File: config.mk
export PLATFORM = asap7
export DESIGN_NAME = wb_stage_regfile
export DESIGN_NICKNAME = d
export VERILOG_FILES = /design/src/rtl/core_pkg.sv /design/src/rtl/regfile_8x16.sv /design/src/rtl/wb_stage_regfile.sv
export SDC_FILE = /design/constraint.sdc
export NUM_CORES = 1
export LEC_CHECK = 0
export BUFFER_PORTS_ARGS = -buffer_cell BUFx2_ASAP7_75t_R
export CORE_MARGIN = 1
export CORE_UTILIZATION = 45
export CORNER = BC
export CTS_BUF_LIST = BUFx4_ASAP7_75t_R BUFx8_ASAP7_75t_R
export DETAILED_ROUTE_END_ITERATION = 7
export PLACE_DENSITY = 0.77
export REMOVE_ABC_BUFFERS = 1
export SYNTH_ARGS = -nofsm -noshare
export SYNTH_HDL_FRONTEND = slang
export SYNTH_SLANG_ARGS = --single-unit
File: constraint.sdc
# times in ps, capacitances in fF
create_clock -name clk -period 350 [get_ports clk]
set_input_delay 70 -clock clk [delete_from_list [all_inputs] [get_ports clk]]
set_output_delay 70 -clock clk [all_outputs]
set_load 3 [all_outputs]
File: src/rtl/core_pkg.sv
// Shared constants for the write-back stage: WB bundle bit map, widths, FSM encoding.
// Latency: n/a (definitions only).
// Backpressure: n/a (definitions only).
package core_pkg;

  // Bit positions inside the WB control bundle
  localparam int WB_REGWRITE  = 0;
  localparam int WB_MEMTOREG  = 1;
  localparam int WB_PAIRWRITE = 2;
  localparam int WB_OUTPORT   = 3;

  localparam int REG_ADDR_W = 3;
  localparam int DATA_W     = 16;

  // Write-back FSM encoding
  localparam logic [0:0] ST_IDLE    = 1'b0;
  localparam logic [0:0] ST_PAIR_HI = 1'b1;

endpackage

File: src/rtl/regfile_8x16.sv
// General register file: one write port, two combinational read ports with write-through.
// Latency: write visible on read ports in the same cycle (bypass), stored at next posedge.
// Backpressure: none; a write is accepted every cycle we is high.
module regfile_8x16
  import core_pkg::*;
#(
  parameter int NumRegs = 8
) (
  input  logic                  clk,
  input  logic                  rst,
  input  logic                  we,
  input  logic [REG_ADDR_W-1:0] waddr,
  input  logic [DATA_W-1:0]     wdata,
  input  logic [REG_ADDR_W-1:0] raddr_a,
  input  logic [REG_ADDR_W-1:0] raddr_b,
  output logic [DATA_W-1:0]     rdata_a,
  output logic [DATA_W-1:0]     rdata_b
);

  logic [DATA_W-1:0] regs [NumRegs];

  // Register storage: synchronous clear, single write port
  always_ff @(posedge clk) begin
    if (rst) begin
      for (int i = 0; i < NumRegs; i++) begin
        regs[i] <= '0;
      end
    end else if (we) begin
      regs[waddr] <= wdata;
    end
  end

  // Read ports: a write landing this cycle to the same address wins over stored value
  always_comb begin
    rdata_a = (we && (raddr_a == waddr)) ? wdata : regs[raddr_a];
    rdata_b = (we && (raddr_b == waddr)) ? wdata : regs[raddr_b];
  end

endmodule

File: src/rtl/wb_stage_regfile.sv
// Write-back stage: selects result, commits to the register file, splits 32-bit loads into a register pair.
// Latency: 1 cycle for normal writes; 2 cycles for pair writes (lo then hi); output port registered 1 cycle.
// Backpressure: o_stall holds the MEM/WB buffer during the first cycle of a pair write.
module wb_stage_regfile
  import core_pkg::*;
#(
  parameter int WbSize  = 4,
  parameter int NumRegs = 8
) (
  input  logic                  clk,
  input  logic                  rst,
  input  logic [WbSize-1:0]     i_WB,
  input  logic [31:0]           i_MemData,
  input  logic [DATA_W-1:0]     i_alu,
  input  logic [REG_ADDR_W-1:0] i_Rdst,
  input  logic [REG_ADDR_W-1:0] i_RsrcA,
  input  logic [REG_ADDR_W-1:0] i_RsrcB,
  output logic [DATA_W-1:0]     o_RdataA,
  output logic [DATA_W-1:0]     o_RdataB,
  output logic                  o_stall,
  output logic                  o_fwd_valid,
  output logic [REG_ADDR_W-1:0] o_fwd_Rdst,
  output logic [DATA_W-1:0]     o_fwd_data,
  output logic [DATA_W-1:0]     o_out_port,
  output logic                  o_out_valid
);

  logic [0:0]            state;
  logic [DATA_W-1:0]     hi_data;
  logic [REG_ADDR_W-1:0] hi_dst;

  logic                  in_idle;
  logic                  regwrite;
  logic                  memtoreg;
  logic                  pairwrite;
  logic                  outport;
  logic                  pair_start;
  logic                  we;
  logic [REG_ADDR_W-1:0] waddr;
  logic [DATA_W-1:0]     wdata;

  assign in_idle    = (state == ST_IDLE);
  assign regwrite   = i_WB[WB_REGWRITE];
  assign memtoreg   = i_WB[WB_MEMTOREG];
  assign pairwrite  = i_WB[WB_PAIRWRITE];
  assign outport    = i_WB[WB_OUTPORT];
  assign pair_start = in_idle && regwrite && pairwrite;

  // Stall depends only on state and WB bits so it settles early in the cycle
  assign o_stall = pair_start;

  // Write-port select: lo half / normal result in IDLE, latched hi half in PAIR_HI
  always_comb begin
    we    = 1'b0;
    waddr = '0;
    wdata = '0;
    if (in_idle) begin
      if (regwrite) begin
        we    = 1'b1;
        waddr = i_Rdst;
        // Pair writes always take memory data, whatever MemToReg says
        wdata = (pairwrite || memtoreg) ? i_MemData[15:0] : i_alu;
      end
    end else begin
      we    = 1'b1;
      waddr = hi_dst;
      wdata = hi_data;
    end
  end

  assign o_fwd_valid = we;
  assign o_fwd_Rdst  = waddr;
  assign o_fwd_data  = wdata;

  // Pair FSM and hi-half latch; destination wraps R7 -> R0 through 3-bit overflow
  always_ff @(posedge clk) begin
    if (rst) begin
      state   <= ST_IDLE;
      hi_data <= '0;
      hi_dst  <= '0;
    end else if (in_idle) begin
      if (pair_start) begin
        state   <= ST_PAIR_HI;
        hi_data <= i_MemData[31:16];
        hi_dst  <= i_Rdst + 3'd1;
      end
    end else begin
      state <= ST_IDLE;
    end
  end

  // Output port capture; only honoured in IDLE since PAIR_HI sees a held, already-handled bundle
  always_ff @(posedge clk) begin
    if (rst) begin
      o_out_port  <= '0;
      o_out_valid <= 1'b0;
    end else if (in_idle && outport) begin
      o_out_port  <= i_alu;
      o_out_valid <= 1'b1;
    end else begin
      o_out_valid <= 1'b0;
    end
  end

  regfile_8x16 #(
    .NumRegs(NumRegs)
  ) u_regfile (
    .clk    (clk),
    .rst    (rst),
    .we     (we),
    .waddr  (waddr),
    .wdata  (wdata),
    .raddr_a(i_RsrcA),
    .raddr_b(i_RsrcB),
    .rdata_a(o_RdataA),
    .rdata_b(o_RdataB)
  );

endmodule

File: asap7_excerpts/config.mk
# From asap7/config.mk (excerpt)
# A value set with ?= is a default, which the design's own settings replace.
export DONT_USE_CELLS          = *x1p*_ASAP7* *xp*_ASAP7*
export DONT_USE_CELLS          += SDF* ICG*
export PLACE_DENSITY ?= 0.60
export MIN_ROUTING_LAYER       ?= M2
export MIN_CLK_ROUTING_LAYER   ?= M4
export MAX_ROUTING_LAYER       ?= M7
File: asap7_excerpts/tech.lef
# From asap7/lef/asap7_tech_1x_201209.lef (excerpt)
LAYER M2
  TYPE ROUTING ;
  DIRECTION HORIZONTAL ;
  WIDTH 0.018 ;
  PITCH 0.045 0.036 ;
END M2
LAYER M3
  TYPE ROUTING ;
  DIRECTION VERTICAL ;
  PITCH 0.036 ;
  WIDTH 0.018 ;
END M3
LAYER M4
  TYPE ROUTING ;
  DIRECTION HORIZONTAL ;
  PITCH 0.048 ;
  WIDTH 0.024 ;
END M4
LAYER M5
  TYPE ROUTING ;
  DIRECTION VERTICAL ;
  PITCH 0.048 ;
  WIDTH 0.024 ;
END M5
LAYER M6
  TYPE ROUTING ;
  DIRECTION HORIZONTAL ;
  PITCH 0.064 ;
  WIDTH 0.032 ;
END M6
LAYER M7
  TYPE ROUTING ;
  DIRECTION VERTICAL ;
  PITCH 0.064 ;
  WIDTH 0.032 ;
  TYPE ROUTING ;
  DIRECTION VERTICAL ;
END M7
# From asap7/lef/asap7sc7p5t_28_R_1x_220121a.lef (excerpt)
SITE asap7sc7p5t
  CLASS CORE ;
  SIZE 0.054 BY 0.270 ;
END asap7sc7p5t
File: asap7_excerpts/setRC.tcl
# From asap7/setRC.tcl (excerpt)
# kohm/um and fF/um, for estimates until the routed wires are extracted.
set_layer_rc -layer M2 -resistance 4.62311E-02 -capacitance 1.84542E-01
set_layer_rc -layer M3 -resistance 3.63251E-02 -capacitance 1.53955E-01
set_layer_rc -layer M4 -resistance 2.03083E-02 -capacitance 1.89434E-01
set_layer_rc -layer M5 -resistance 1.93005E-02 -capacitance 1.71593E-01
set_layer_rc -layer M6 -resistance 1.18619E-02 -capacitance 1.76146E-01
set_layer_rc -layer M7 -resistance 1.25311E-02 -capacitance 1.47030E-01
set_wire_rc -signal -resistance 3.23151E-02 -capacitance 1.73323E-01
set_wire_rc -clock -resistance 5.13971E-02 -capacitance 1.44549E-01
File: asap7_excerpts/cells.lib
/* Parts of the Liberty data used for synthesis and timing (excerpt, values as in the source).
   Cells: for some kinds of gate, the type with the most total area after synthesis (run 1). It also
   covers part of the worst setup path after synthesis (run 1). Some of that path's arcs have their
   delay table, in full. Where several tables fit an arc's edges, the slowest sets its delay; tables
   that set no delay on this path are left out. Units and nominal conditions, the same in each file,
   are given once. Other cells, attributes and tables are omitted. */
/* asap7/lib/NLDM/asap7sc7p5t_AO_RVT_FF_nldm_211120.lib.gz */
library (asap7sc7p5t_AO_RVT_FF_nldm_211120) {
  delay_model : table_lookup;
  capacitive_load_unit (1,ff);
  leakage_power_unit : "1pW";
  time_unit : "1ps";
  voltage_unit : "1V";
  nom_temperature : 0;
  nom_voltage : 0.77;
  operating_conditions (PVT_0P77V_0C) {
    process : 1;
    temperature : 0;
    voltage : 0.77;
  }
  lu_table_template (delay_template_7x7_x1) {
    variable_1 : input_net_transition;
    variable_2 : total_output_net_capacitance;
  }
  cell (AOI21x1_ASAP7_75t_R) {
    area : 0.11664;
    leakage_power () {
      value : 80.7926;
    }
    pin (Y) {
      direction : output;
      function : "(!A1 * !B) + (!A2 * !B)";
      max_capacitance : 23.04;
    }
    pin (A1) {
      direction : input;
      capacitance : 1.23979;
    }
    pin (A2) {
      direction : input;
      capacitance : 1.08977;
    }
    pin (B) {
      direction : input;
      capacitance : 1.24162;
    }
  }
  cell (AOI221x1_ASAP7_75t_R) {
    area : 0.20412;
    pin (Y) {
      direction : output;
      function : "(!A1 * !B1 * !C) + (!A1 * !B2 * !C) + (!A2 * !B1 * !C) + (!A2 * !B2 * !C)";
      max_capacitance : 46.08;
      timing () {
        related_pin : "B1";
        timing_sense : negative_unate;
        timing_type : combinational;
        when : "(A1 * !A2 * B2 * !C)";
        cell_fall (delay_template_7x7_x1) {
          index_1 ("5, 10, 20, 40, 80, 160, 320");
          index_2 ("0.72, 1.44, 2.88, 5.76, 11.52, 23.04, 46.08");
          values ( \
            "10.2516, 13.2801, 19.1363, 30.6818, 53.6528, 99.5504, 191.318", \
            "11.5881, 14.72, 20.6556, 32.2465, 55.2002, 101.106, 192.914", \
            "14.3985, 17.6587, 23.5564, 35.0659, 58.0405, 103.919, 195.676", \
            "18.4039, 22.4711, 29.4039, 41.1277, 64.1905, 109.89, 201.695", \
            "23.757, 29.001, 37.8872, 52.7252, 76.8065, 122.759, 213.951", \
            "31.1631, 37.6441, 49.275, 68.2251, 99.0779, 148.04, 239.031", \
            "41.9743, 50.4876, 65.1713, 89.0337, 128.865, 191.767, 290.361" \
          );
        }
      }
    }
    pin (A1) {
      direction : input;
      capacitance : 0.975663;
    }
    pin (A2) {
      direction : input;
      capacitance : 0.929709;
    }
    pin (B1) {
      direction : input;
      capacitance : 0.978058;
    }
    pin (B2) {
      direction : input;
      capacitance : 0.937198;
    }
    pin (C) {
      direction : input;
      capacitance : 0.953341;
    }
  }
}
/* asap7/lib/NLDM/asap7sc7p5t_INVBUF_RVT_FF_nldm_220122.lib.gz */
library (asap7sc7p5t_INVBUF_RVT_FF_nldm_211120) {
  cell (BUFx2_ASAP7_75t_R) {
    area : 0.0729;
    leakage_power () {
      value : 86.9786;
    }
    pin (Y) {
      direction : output;
      function : "A";
      max_capacitance : 92.16;
    }
    pin (A) {
      direction : input;
      capacitance : 0.577042;
    }
  }
}
/* asap7/lib/NLDM/asap7sc7p5t_OA_RVT_FF_nldm_211120.lib.gz */
library (asap7sc7p5t_OA_RVT_FF_nldm_211120) {
  cell (OA211x2_ASAP7_75t_R) {
    area : 0.11664;
    leakage_power () {
      value : 109.87;
    }
    pin (Y) {
      direction : output;
      function : "(A1 * B * C) + (A2 * B * C)";
      max_capacitance : 92.16;
    }
    pin (A1) {
      direction : input;
      capacitance : 0.541166;
    }
    pin (A2) {
      direction : input;
      capacitance : 0.570419;
    }
    pin (B) {
      direction : input;
      capacitance : 0.437017;
    }
    pin (C) {
      direction : input;
      capacitance : 0.447261;
    }
  }
}
/* asap7/lib/NLDM/asap7sc7p5t_SIMPLE_RVT_FF_nldm_211120.lib.gz */
library (asap7sc7p5t_SIMPLE_RVT_FF_nldm_250407) {
  lu_table_template (delay_template_7x7) {
    variable_1 : input_net_transition;
    variable_2 : total_output_net_capacitance;
  }
  cell (NAND2x1_ASAP7_75t_R) {
    area : 0.08748;
    cell_leakage_power : 73.0228;
    leakage_power () {
      value : 73.0228;
    }
    pin (Y) {
      direction : output;
      function : "(!A) + (!B)";
      max_capacitance : 46.08;
      timing () {
        related_pin : "B";
        timing_sense : negative_unate;
        timing_type : combinational;
        cell_rise (delay_template_7x7) {
          index_1 ("5, 10, 20, 40, 80, 160, 320");
          index_2 ("0.72, 1.44, 2.88, 5.76, 11.52, 23.04, 46.08");
          values ( \
            "6.22961, 8.31209, 12.2772, 19.9626, 35.14, 65.3641, 125.764", \
            "7.80387, 9.91639, 13.8902, 21.6295, 36.8554, 67.1283, 127.512", \
            "10.0462, 12.84, 17.2648, 25.0184, 40.2995, 70.6058, 131.058", \
            "13.3297, 16.99, 22.7989, 31.8865, 47.2529, 77.6117, 138.115", \
            "18.2496, 23.0692, 30.6842, 42.7136, 61.0688, 91.7357, 152.261", \
            "25.8527, 32.0535, 42.1948, 58.0262, 82.2779, 119.461, 180.477", \
            "38.1517, 46.3585, 59.5284, 80.5217, 112.785, 161.697, 236.168" \
          );
        }
      }
    }
    pin (A) {
      direction : input;
      capacitance : 1.07898;
    }
    pin (B) {
      direction : input;
      capacitance : 1.08055;
    }
  }
}
/* asap7/lib/NLDM/asap7sc7p5t_SEQ_RVT_FF_nldm_220123.lib */
library (asap7sc7p5t_SEQ_RVT_FF_nldm_220123) {
  cell (DFFHQNx1_ASAP7_75t_R) {
    area : 0.2916;
    leakage_power () {
      value : 150.698;
    }
    pin (QN) {
      direction : output;
      function : "IQN";
      max_capacitance : 46.08;
    }
    pin (CLK) {
      direction : input;
      capacitance : 0.52201;
    }
    pin (D) {
      direction : input;
      capacitance : 0.62135;
    }
    ff (IQN,IQNN) {
      clocked_on : "CLK";
      next_state : "!D";
    }
  }
}
**Cells and area after synthesis (run 1), for the excerpt's cell types**

Instances and area:

| cell type | number | area of all instances (um2) |
|---|---|---|
| DFFHQNx1 | 165 | 48.114 |
| OA211x2 | 163 | 19.012 |
| NAND2x1 | 169 | 14.784 |
| AOI21x1 | 80 | 9.331 |
| BUFx2 | 97 | 7.071 |
| AOI221x1 | 2 | 0.408 |
| other types (29) | 603 | 54.617 |
| all cells | 1279 | 153.338 |

**Cell delays on the worst setup path before layout (run 1)**

OpenSTA, ideal clock, no wires.

- Kind: in2out
- Input arrival: 70.0 ps

Arc by arc:

| cell type | timing arc | edges | input slew (ps) | fanout | output load (fF) | arc delay (ps) |
|---|---|---|---|---|---|---|
| BUFx2 | A->Y | fall->fall | 0.0 | 9 | 5.83 | 17.9 |
| INVx1 | A->Y | fall->rise | 17.4 | 8 | 5.13 | 21.1 |
| AO21x1 | B->Y | rise->rise | 33.2 | 1 | 0.96 | 16.6 |
| AOI221x1 | B1->Y | rise->fall | 9.5 | 8 | 4.36 | 26.5 |
| NAND2x1 | B->Y | fall->rise | 50.6 | 7 | 4.58 | 30.7 |
| BUFx3 | A->Y | rise->rise | 38.4 | 10 | 6.48 | 24.4 |
| OA21x2 | A2->Y | rise->rise | 16.8 | 1 | 3.00 | 21.2 |

- Arrival time: 228.3 ps
- Data required time: 280.0 ps
- Setup slack: 51.7 ps

==> metrics.md, run 1 <==
| Metric | Value |
|---|---|
| Ordered cell list for the critical path | BUFx3, OR2x2, AO21x1, AOI221x1, BUFx3, AO22x1, OA21x2, BUFx2 |
| Reg2Reg Setup Slack | approximately 96 ps |
| Reg2reg path depth | 6 |
| Clock latency of the later-clocked register in the worst-skew pair | 61 ps |
| Average size of a mapped cell | 0.1199 µm² |
| Setup WS post-layout | 2.850 ps |
| Final clock period utilization by the worst path | slightly below 100% |
| DRC violation total after the first TritonRoute iteration | ~370 |
| Most common cell type on the critical path | BUFx3_ASAP7_75t_R |
| Critical Path Fanout Max | 9 |
| Number of top-level pins | approximately 130 |
| Total DRC errors in the routed layout | 0 |
| Placed cell count | between 1000 and 1500 |
| Flop and latch count out of synthesis | between 150 and 200 |
| Overall overflow remaining after global route | 0 |
| Combinational group share of total power | 25.0% |
| Initial Util | 45.36% |
| Length of routed M4 wiring | 404 µm |
| Rows | between 60 and 70 |
| Die X | between 20 and 25 µm |
| Netlist area before placement | about 150 µm² |
| Maximum Capacitance Violations | 0 |
| Global placement routability congestion | between 0.5 and 0.6 |
| Result of the run | finished, final reports clean |
| Required time of the critical path | between 200 and 300 ps |
| Part of the power in registers | 43.4% |
| Cell internal power dissipation | 1219 µW |
| Launching element of the worst setup path | state |
| Highest-delay cell along the critical path | DFFHQNx2_ASAP7_75t_R |
| Fraction of layout instances using a drive strength above 1 | between 40% and 50% |
| Count of cell instances traversed by the critical path | 8 |
| P_leak | between 0.1 and 0.15 µW |
| Switching portion of total power | between 30% and 40% |
| Max Freq | between 2000 and 3000 MHz |
| Layout overhead on the synthesized area | 8.605% |
| Clock skew after layout | between 3 and 4 ps |
| Share of the yosys chip area belonging to registers | between 30% and 40% |
| Warning count from the yosys run | 1 |
| Post-DR vias/cell | around 8.1 |
| Total count of hold-check failures in the final report | 0 |
| Buffers and inverters on the worst path | 3 |
| Via count of the first global-routing pass | between 10000 and 15000 |
| Number of buffers created by CTS | 17 |
| Clock Tree Buf Depth | 2 |
| Class of the most critical setup path | register to primary output |
| Die Y | about 20 µm |
| Min-delay worst type | input pin to register |
| WL per Instance | approximately 2.6 µm |
| Top FF cell, synth | DFFHQNx1_ASAP7_75t_R |
| Remaining antenna violation count | 0 |
| Place WS | 12.57 ps |
| Clock share of power | a little under a third |
| Setup repair after global routing missed its margin | yes |
| Tightest Pin Transition | roughly 230 ps |
| Critical Path End | o_RdataA[15] |
| Maximum vdd drop | about 3100 µV |
| Wire length of the first global-routing pass | about 6000 µm |
| Reg-to-Reg End | u_regfile.regs[6][13] |
| Via count | 12183 |
| WHS | ~29 ps |
| Total GRT Usage | roughly 11% |
| Number of distinct library cell variants in the gate-level netlist after synthesis | 35 |
| Area of the die | between 400 and 500 µm² |
| Detailed-routing wirelength on M2 | between 1000 and 1500 µm |
| Minimum period implied by the final worst setup slack | between 300 and 400 ps |
| Final std cells w/o fill | about 1500 |
| Diode count | 0 |
| Count of final max-slew check failures | 0 |
| Critical path's largest stage delay | a little over 50 ps |
| Pwr Total | approximately 1800 µW |
| Post-synthesis cell count | ~1300 |
| Kind of start point of the critical path | register |
| Drt first pass iters | 4 |
| Pin count of the biggest net entering global routing | approximately 110 |
| M3 Routed Length | slightly above 2000 µm |
| Clock root buffer | BUFx4_ASAP7_75t_R |
| Async set-or-reset flop fraction in the synthesized netlist | 0% |
| Reg2reg start | state |
| TritonCTS clock tree | done |
| Largest delay share family, worst path | compound AO/OA/AOI/OAI gates |
| Input/output buffers | 132 |
| Slew headroom | 28.74% |
| Floorplan Core Area | ~340 µm² |
| Half-perimeter wire length after detailed placement | between 2000 and 3000 µm |
| Total number of nets in the final design | ~1400 |
| Endpoints failing setup | 0 |
| Data arrival time at the worst-slack endpoint | approximately 280 ps |
| Power density over the cells | 10680 mW/mm² |
| Routed Wire Length | roughly 3900 µm |
| Final-layout setup total negative slack | 0 ps |
| Kind of end point of the critical path | primary output |
| Net load switching power | between 500 and 600 µW |
| Clock-pin slew on the worst setup and hold paths | between 15 and 20 ps |
| TritonCTS sink count | 165 |
| Htree depth | 4 |
power groups by stage:
stage	Sequential, µW	Clock [µW]	Combinational [µW]
after CTS	772	565	439
final	772	563	444
after floorplan	795	0	285
after global routing	773	585	460
after detailed placement	796	0	434
after global placement	796	0	432
worst register-to-register path, stage by stage (launching register included):
cell and delay (ps):
DFFHQNx2_ASAP7_75t_R 52, BUFx3_ASAP7_75t_R 32, AND2x2_ASAP7_75t_R 27, AO22x2_ASAP7_75t_R 25
NAND2x1_ASAP7_75t_R 16, OR3x1_ASAP7_75t_R 63, AO21x2_ASAP7_75t_R 31
synthesized netlist by cell type (21+ instances only):
| cell type | number | area, µm² |
|---|---|---|
| OA211x2_ASAP7_75t_R | 163 | 19.01 |
| INVx1_ASAP7_75t_R | 97 | 4.243 |
| NAND2x1_ASAP7_75t_R | 169 | 14.78 |
| AO21x1_ASAP7_75t_R | 45 | 3.937 |
| NOR2x1_ASAP7_75t_R | 67 | 5.861 |
| OA21x2_ASAP7_75t_R | 115 | 11.74 |
| BUFx3_ASAP7_75t_R | 23 | 2.012 |
| AO21x2_ASAP7_75t_R | 21 | 2.143 |
| AOI21x1_ASAP7_75t_R | 80 | 9.331 |
| AO22x1_ASAP7_75t_R | 32 | 4.199 |
| OR3x1_ASAP7_75t_R | 70 | 6.124 |
| BUFx2_ASAP7_75t_R | 97 | 7.071 |
| DFFHQNx1_ASAP7_75t_R | 165 | 48.11 |
| AND2x2_ASAP7_75t_R | 65 | 5.686 |
through the flow:
stage          utilization, %  area [µm²]
2_1_floorplan               -       143.0
3_3_place_gp            47.56       160.8
3_5_place_dp            47.56       160.8
4_1_cts                 49.14       166.1
5_1_grt                 49.26       166.5
6_report                49.26       166.5
kinds of logic (layout without fill, tap and decap cells):
| logic type | count (synthesis) | after routing | share of synthesized area (%) |
|---|---|---|---|
| compound gates | 476 | 476 | 34.82 |
| xor+xnor | 8 | 8 | 0.8462 |
| buf+inv | 237 | 324 | 10.08 |
| flops | 165 | 165 | 31.38 |
| simple gates | 393 | 393 | 22.88 |
placed cells by master, fill, tap and decap left out, types with 11 or more instances in the layout:
master | synthesis | routed
OA211x2_ASAP7_75t_R | 163 | 163
BUFx3_ASAP7_75t_R | 23 | 44
BUFx8_ASAP7_75t_R | 0 | 18
OA22x2_ASAP7_75t_R | 17 | 17
BUFx2_ASAP7_75t_R | 97 | 129
AOI21x1_ASAP7_75t_R | 80 | 80
INVx3_ASAP7_75t_R | 9 | 11
NAND2x1_ASAP7_75t_R | 169 | 168
NOR2x1_ASAP7_75t_R | 67 | 67
OR3x1_ASAP7_75t_R | 70 | 70
DFFHQNx1_ASAP7_75t_R | 165 | 164
AO21x1_ASAP7_75t_R | 45 | 45
OA21x2_ASAP7_75t_R | 115 | 115
AO21x2_ASAP7_75t_R | 21 | 21
INVx1_ASAP7_75t_R | 97 | 97
AND2x2_ASAP7_75t_R | 65 | 65
AO22x1_ASAP7_75t_R | 32 | 32
routing by layer:
metal  GRT usage (%)  share of wire (%)  up-vias
M1                 -                  -     4541
M2             24.02                 33     6681
M3             24.69                 52      816
M4             2.350                 10      145
M5             3.287                4.0        0
M6                 0                  0        0
M7                 0                  0        -
area by class of cell:
class	count	area, µm²
inverter	109	5.147
sequential	165	48.13
clock buffer	19	3.251
clock inverter	12	1.385
tap	136	3.966
timing repair buffer	184	14.83
multi-input combinational	877	89.83
fill	1728	171.5
registers in the layout, summed over array words and instances (netlist names):
name / cells
o_out_port: 16
hi_data: 16
hi_dst: 3
state: 1
u_regfile.regs: 128
o_out_valid: 1
repair_timing:
item / in CTS / in global routing
endpoints found under the setup margin: 32 / 27
endpoints found under the hold margin: 0 / 0
pin swaps: 1 / 3
gates cloned: 0 / 1
resized for setup: 1 / 5
setup buffers: 7 / 2
hold buffers: 0 / 0
worst min-delay path by stage:
stage	from	to	cells after the start	slack (ps)
final	i_MemData[31]	hi_data[15]	2	29
after detailed placement	u_regfile.regs[1][14]	u_regfile.regs[1][14]	2	48
after floorplan	u_regfile.regs[1][0]	u_regfile.regs[1][0]	2	47
after global routing	i_MemData[18]	hi_data[2]	2	25
after global placement	u_regfile.regs[1][1]	u_regfile.regs[1][1]	2	48
after CTS	i_MemData[16]	hi_data[0]	2	28
No activity file was read; power rests on OpenSTA's default activity.
==> run 2: changes to the inputs <==
Settings changed: PLACE_DENSITY 0.77 to 0.79.
Clock period 350 ps to 315 ps, I/O delays scaled along.
==> run 2 against run 1 <==
Against the previous run:
- the run now ends with negative setup slack unresolved
- count of clock-buffer cells in the layout decreased by 1
- combinational power increased by 20%
- wire length decreased by 0.41%
- critical path depth increased by 1
- sequential power increased by 11%
- final cell count increased by 0.53%
- sequential cell count unchanged
- critical endpoint is now o_RdataB[1]
==> metrics.md, run 2 (synthesized netlist as in run 1, its figures left out) <==
| Metric | Value |
|---|---|
| Clock root buffer | BUFx4_ASAP7_75t_R |
| TritonCTS sink count | roughly 170 |
| Place WS | 6.552 ps |
| Final-layout setup total negative slack | -504.2 ps |
| Placed cell count | between 1000 and 1500 |
| Filler cell count in the final layout | ~1700 |
| Length of routed M4 wiring | approximately 450 µm |
| Max Freq | ~3000 MHz |
| Register Area | ~48 µm² |
| Result of the run | finished with violations |
| Fraction of layout instances using a drive strength above 1 | between 40 and 50% |
| Overall overflow remaining after global route | 0 |
| P_leak | around 0.11 µW |
| Largest delay share family, worst path | buffers and inverters |
| Diode count | 0 |
| Reg-to-Reg End | u_regfile.regs[2][2] |
| Setup WS post-layout | -19.33 ps |
| Total DRC errors in the routed layout | 0 |
| TritonCTS clock tree | done |
| Number of hold-repair buffers added at the cts stage | 0 |
| Htree depth | 4 |
| Clock skew after layout | between 3 and 4 ps |
| Final std cells w/o fill | roughly 1500 |
| Half-perimeter wire length after detailed placement | 2612 µm |
| Largest registers ranked by flip-flop count | u_regfile.regs x128, hi_data x16, o_out_port x16 |
| Detailed-routing wirelength on M2 | 1278 µm |
| Tightest Pin Transition | between 150 and 200 ps |
| Minimum period implied by the final worst setup slack | between 300 and 400 ps |
| Final Instance Area | ~170 µm² |
| Class of the most critical setup path | register to primary output |
| Pin count of the biggest net entering global routing | 67 |
| Clock Tree Buf Depth | 2 |
| Drt first pass iters | 4 |
| Kind of end point of the critical path | primary output |
| Critical Path Fanout Max | 10 |
| Required time of the critical path | about 250 ps |
| Count of final max-slew check failures | 0 |
| Most frequent standard cell in the layout excluding fill and tap cells | NAND2x1_ASAP7_75t_R |
| Die X | approximately 20 µm |
| Input/output buffers | between 100 and 150 |
| Via count | between 10000 and 15000 |
| Violated checks | negative setup slack |
| Maximum Capacitance Violations | 0 |
| Data arrival time at the worst-slack endpoint | between 200 and 300 ps |
| Initial Util | a little under half |
| Reg2Reg Setup Slack | around 54 ps |
| Routed Wire Length | between 3000 and 4000 µm |
| WL per Instance | 2.593 µm |
| Hold Path Cell Cnt | 2 |
| Busiest layer in global routing | M3 |
| M3 Routed Length | between 2000 and 2500 µm |
| M3 GRT Util | 24.48% |
| Global placement routability congestion | about 0.58 |
| Highest-delay cell along the critical path | DFFHQNx2_ASAP7_75t_R |
| Most frequent cells in the layout | NAND2x1_ASAP7_75t_R, DFFHQNx1_ASAP7_75t_R, OA211x2_ASAP7_75t_R |
| Final clock period utilization by the worst path | 106.1% |
| Critical path's largest stage delay | around 50 ps |
| Util after Layout | 50.39% |
| Critical Path End | o_RdataB[1] |
| Area of the die | roughly 420 µm² |
| Wire length of the first global-routing pass | ~5900 µm |
| Layout overhead on the synthesized area | 11.10% |
| Total GRT Usage | 11.32% |
| Endpoints failing setup | 32 |
| Total number of nets in the final design | 1424 |
| Launching element of the worst setup path | state |
| Total count of hold-check failures in the final report | 0 |
| Number of buffers created by CTS | 17 |
| Placed instance area | 161.3 µm² |
| Rows | 68 |
| Min-delay worst type | input pin to register |
| M2 Use GR | 24.28% |
| DRC violation total after the first TritonRoute iteration | between 300 and 400 |
| Largest register by flop count | u_regfile.regs |
| Buffers and inverters on the worst path | 4 |
| Reg2reg path depth | 7 |
| Power density over the cells | around 12000 mW/mm² |
| Maximum vdd drop | 4189 µV |
| Clock latency of the later-clocked register in the worst-skew pair | roughly 60 ps |
| Clock-pin slew on the worst setup and hold paths | roughly 15 ps |
| Via count of the first global-routing pass | around 11000 |
| Ordered cell list for the critical path | BUFx6f, NAND2x2, OA22x2, INVx5, XNOR2x2, NAND2x2, BUFx6f, OA21x2, BUFx3 |
| Kind of start point of the critical path | register |
| Post-DR vias/cell | roughly 8.1 |
| Max FFs per register | about 130 |
| Floorplan Core Area | about 340 µm² |
| Global routing M4 resource utilization | 2.388% |
| Total area of multi-input combinational cells | 90.00 µm² |
| Slew headroom | between 50% and 60% |
| Die Y | a little over 20 µm |
| Reg2reg start | state |
| Count of cell instances traversed by the critical path | 9 |
| Number of top-level pins | around 130 |
| Remaining antenna violation count | 0 |
| Setup repair after global routing missed its margin | yes |
[run 2: cell count changes in the layout (fill, tap and decap cells not counted), moves of 2 or more]
| cell | change |
|---|---|
| AO22x1_ASAP7_75t_R | -12 |
| AO22x2_ASAP7_75t_R | +12 |
| BUFx2_ASAP7_75t_R | -31 |
| BUFx3_ASAP7_75t_R | +12 |
| BUFx6f_ASAP7_75t_R | +26 |
| CKINVDCx6p67_ASAP7_75t_R | +3 |
| INVx4_ASAP7_75t_R | -2 |
| INVx6_ASAP7_75t_R | +2 |
[run 2: layer usage]
metal / vias to the layer above / part of all wire [%]
M7: - / 0
M6: 0 / 0
M5: 0 / 4.5
M4: 152 / 12
M3: 899 / 51
M2: 6678 / 33
M1: 4557 / -
[run 2: power breakdown]
group	total, µW	leakage, µW	switching [µW]	internal, µW
clock network	635	0.00382	347	288
registers	857	0.0271	24.7	833
logic	531	0.0833	272	259
[run 2: worst min-delay path by stage]
stage,startpoint,slack [ps],endpoint
4_1_cts,i_MemData[27],19,hi_data[11]
6_report,i_MemData[28],22,hi_data[12]
3_3_place_gp,u_regfile.regs[5][3],48,u_regfile.regs[5][3]
3_5_place_dp,u_regfile.regs[1][15],48,u_regfile.regs[1][15]
2_1_floorplan,u_regfile.regs[1][0],47,u_regfile.regs[1][0]
5_1_grt,i_MemData[28],18,hi_data[12]
[run 2: final cells by class]
type,count,area share [%]
clock buffers,18,1.806
repair buffers,191,10.41
multi-input cells,877,52.83
well taps,136,2.328
flip-flops and latches,165,28.25
clock inverters,14,1.352
inverters,109,3.021
[run 2: stage by stage]
step	power, µW	hold slack, ps
2_1_floorplan	1200	46.95
3_3_place_gp	1367	47.77
3_5_place_dp	1370	47.72
4_1_cts	2013	18.77
5_1_grt	2067	18.07
6_report	2023	22.45
[run 2: worst reg2reg max path: cells and delay by family, from the launching register on]
kind            cells  stage delay, ps
simple gates        3             104
compound gates      2              57
buf+inv             2              43
flops               1              50
[run 2: timing repair]
item | in CTS | in global routing
setup buffers | 10 | 3
pin swaps | 1 | 0
setup endpoints to repair | 35 | 32
gates cloned | 2 | 1
gates resized for setup | 58 | 18
==> run 3: changes to the inputs <==
Settings changed: CTS_CLUSTER_DIAMETER set to 15, PLACE_DENSITY 0.79 to 0.77, SYNTH_HIERARCHICAL set to 1, SYNTH_MINIMUM_KEEP_SIZE set to 0.
Clock period 315 ps to 353 ps, I/O delays scaled along.
==> run 3 against run 2 <==
Against the previous run:
- the run now ends clean
- first-iteration DRC count shrank 27%
- die area shrank 0.85%
- setup slack gained 21 ps
- final cell count shrank 6.2%
- area after synthesis shrank 0.94%
- combinational power shrank 11%
- critical path depth shrank 1
- hold slack gained 6.6 ps
- sequential cell count is the same
- register-to-register slack gained 22 ps
- core utilization grew 0.32 points
- total power shrank 10%
- critical path type unchanged
- largest power group unchanged
- highest routed layer unchanged
==> metrics.md, run 3 <==
| Metric | Value |
|---|---|
| Half-perimeter wire length after detailed placement | 2420 µm |
| Overall overflow remaining after global route | 0 |
| Top cells by area, synth | DFFHQNx1_ASAP7_75t_R, OA211x2_ASAP7_75t_R, OAI21x1_ASAP7_75t_R, OA21x2_ASAP7_75t_R, NAND2x1_ASAP7_75t_R |
| Share of the yosys chip area belonging to registers | a little under a third |
| Initial Util | around 46% |
| Total GRT Usage | 10.02% |
| Net load switching power | about 580 µW |
| Warning count from the yosys run | 33 |
| Flop and latch count out of synthesis | approximately 170 |
| Clock Tree Buf Depth | 2 |
| Largest registers ranked by flip-flop count | u_regfile/regs x128, hi_data x16, o_out_port x16 |
| Highest-delay cell along the critical path | DFFHQNx2_ASAP7_75t_R |
| Total DRC errors in the routed layout | 0 |
| Global placement routability congestion | about 0.56 |
| Total area of multi-input combinational cells | 88.50 µm² |
| Via count | around 11000 |
| Clock share of power | a little under a third |
| Post-synth top cells | DFFHQNx1_ASAP7_75t_R, NAND2x1_ASAP7_75t_R, OA211x2_ASAP7_75t_R |
| Die Y | 20.37 µm |
| Final Instance Area | 167.9 µm² |
| Layout overhead on the synthesized area | 10.55% |
| Tightest Pin Transition | approximately 230 ps |
| Power density over the cells | approximately 11000 mW/mm² |
| Place WS | 6.900 ps |
| Number of buffers created by CTS | 17 |
| Average size of a mapped cell | approximately 0.13 µm² |
| Ordered cell list for the critical path | BUFx6f, OAI22x1, XNOR2x2, AND4x2, BUFx6f, AND2x2, AO31x2, BUFx3 |
| Post-synthesis cell count | ~1200 |
| Max Freq | 2846 MHz |
| Most common cell type on the critical path | BUFx6f_ASAP7_75t_R |
| Rows | 67 |
| Endpoints failing setup | 0 |
| Post-DR vias/cell | 7.780 |
| TritonCTS sink count | around 170 |
| Number of distinct library cell variants in the gate-level netlist after synthesis | 28 |
| Combinational group share of total power | a little over a quarter |
| Drt first pass iters | 6 |
| Kind of start point of the critical path | register |
| P_leak | 0.1123 µW |
| Maximum Capacitance Violations | 0 |
| Most frequent cells in the layout | DFFHQNx1_ASAP7_75t_R, NAND2x1_ASAP7_75t_R, OA211x2_ASAP7_75t_R |
| Largest register by flop count | u_regfile/regs |
| Most frequent standard cell in the layout excluding fill and tap cells | DFFHQNx1_ASAP7_75t_R |
| Top FF cell, synth | DFFHQNx1_ASAP7_75t_R |
| Async set-or-reset flop fraction in the synthesized netlist | 0% |
| Total number of nets in the final design | 1332 |
| Result of the run | finished, final reports clean |
| Min-delay worst type | input pin to register |
| Wire length of the first global-routing pass | around 5300 µm |
| Diode count | 0 |
| Die X | roughly 20 µm |
| Critical path's largest stage delay | slightly above 50 ps |
| Floorplan Core Area | between 300 and 400 µm² |
| DRC violation total after the first TritonRoute iteration | 232 |
| Minimum period implied by the final worst setup slack | between 300 and 400 ps |
| Fraction of layout instances using a drive strength above 1 | between 40 and 50% |
| Final-layout setup total negative slack | 0 ps |
| Leading cell type by number of instances after synthesis | DFFHQNx1_ASAP7_75t_R |
| Register Area | slightly below 50 µm² |
| Part of the power in registers | a little over two fifths |
| Switching portion of total power | a little under a third |
| Final std cells w/o fill | approximately 1400 |
| Maximum vdd drop | 3619 µV |
| Htree depth | 4 |
| Setup WS post-layout | 1.577 ps |
| Clock-pin slew on the worst setup and hold paths | 17 ps |
| Fraction of synthesized cell area taken by the top area cell type | between 30% and 40% |
| Pin count of the biggest net entering global routing | 73 |
| Number of top-level pins | 133 |
| Routed Wire Length | ~3500 µm |
| Largest delay share family, worst path | buffers and inverters |
| Via count of the first global-routing pass | 9954 |
| Max FFs per register | 128 |
| Input/output buffers | 132 |
| Kind of end point of the critical path | primary output |
| Required time of the critical path | 282 ps |
| TritonCTS clock tree | done |
| Filler cell count in the final layout | between 1500 and 2000 |
| Setup repair after global routing missed its margin | yes |
| Data arrival time at the worst-slack endpoint | ~280 ps |
| Clock latency of the later-clocked register in the worst-skew pair | roughly 60 ps |
| Placed cell count | around 1400 |
| WL per Instance | 2.451 µm |
| Critical Path Fanout Max | 8 |
| Placed instance area | about 160 µm² |
| Slew headroom | slightly below 30% |
| Cell internal power dissipation | around 1200 µW |
| Count of final max-slew check failures | 0 |
| Total count of hold-check failures in the final report | 0 |
| Clock root buffer | BUFx4_ASAP7_75t_R |
| Area of the die | between 400 and 500 µm² |
| Remaining antenna violation count | 0 |
| Cell type with the largest total area after synthesis | DFFHQNx1_ASAP7_75t_R |
| Netlist area before placement | around 150 µm² |
| Clock skew after layout | around 5.1 ps |
| Final clock period utilization by the worst path | about 100% |
| Class of the most critical setup path | register to primary output |
| Buffers and inverters on the worst path | 3 |
-- run 3: cell types whose count changed in the layout (fill, tap and decap cells not counted), sizes merged, moves of 19 or more --
cell,change
AND2,-30
AO21,-65
AO22,-33
AO31,+32
AOI21,-63
NOR2,-66
OA21,+29
OAI21,+128
OAI22,+19
-- run 3: area by class of cell --
cell class	count	area share [%]
Multi-Input combinational cell	792	52.70
Sequential cell	165	28.66
Timing Repair Buffer	198	10.59
Inverter	95	2.492
Tap cell	134	2.327
Clock buffer	17	1.728
Clock inverter	15	1.493
-- run 3: path summary, 6_finish.rpt --
path                            cells after the start            startpoint               endpoint  slack [ps]
worst min-delay path                                2         i_MemData[17]             hi_data[1]          29
worst max-delay path                                8                 state            o_RdataA[0]           2
worst min register to register                      2  u_regfile/regs[1][1]   u_regfile/regs[1][1]          46
worst max register to register                      9                 state  u_regfile/regs[3][12]          76
-- run 3: kinds of logic (layout without fill, tap and decap cells) --
| family | Yosys count | after routing | share of synthesized area, % |
|---|---|---|---|
| compound gates | 503 | 503 | 40.05 |
| xor+xnor | 8 | 8 | 0.8831 |
| buf+inv | 229 | 325 | 10.48 |
| flops | 165 | 165 | 31.68 |
| simple gates | 281 | 281 | 16.91 |
-- run 3: metrics by stage --
step / total power, µW / utilization (%) / hold WS [ps]
floorplan: 1113 / - / 44.94
global placement: 1254 / 47.96 / 46.04
detailed placement: 1258 / 47.96 / 46.12
CTS: 1789 / 49.96 / 27.91
global route: 1853 / 50.71 / 25.08
finish: 1811 / 50.71 / 29.03
-- run 3: power by group through the flow --
stage	clock, µW	sequential [µW]	combinational, µW
finish	547	790	473
global route	570	792	491
CTS	549	791	449
detailed placement	0	815	443
global placement	0	814	440
floorplan	0	813	300
-- run 3: timing repair --
| action | in CTS | in global routing |
|---|---|---|
| hold buffers | 0 | 0 |
| resized for setup | 3 | 61 |
| endpoints found under the setup margin | 32 | 31 |
| endpoints found under the hold margin | 0 | 0 |
| pin swaps | 5 | 3 |
| setup buffers | 10 | 5 |
-- run 3: metal layers --
| metal | global-route usage [%] | vias up | routed length (µm) |
|---|---|---|---|
| M7 | 0 | - | 0 |
| M6 | 0 | 0 | 0 |
| M3 | 19.51 | 701 | 1620 |
| M1 | - | 4306 | - |
| M4 | 4.449 | 54 | 472 |
| M2 | 23.29 | 5956 | 1322 |
| M5 | 1.580 | 0 | 54 |
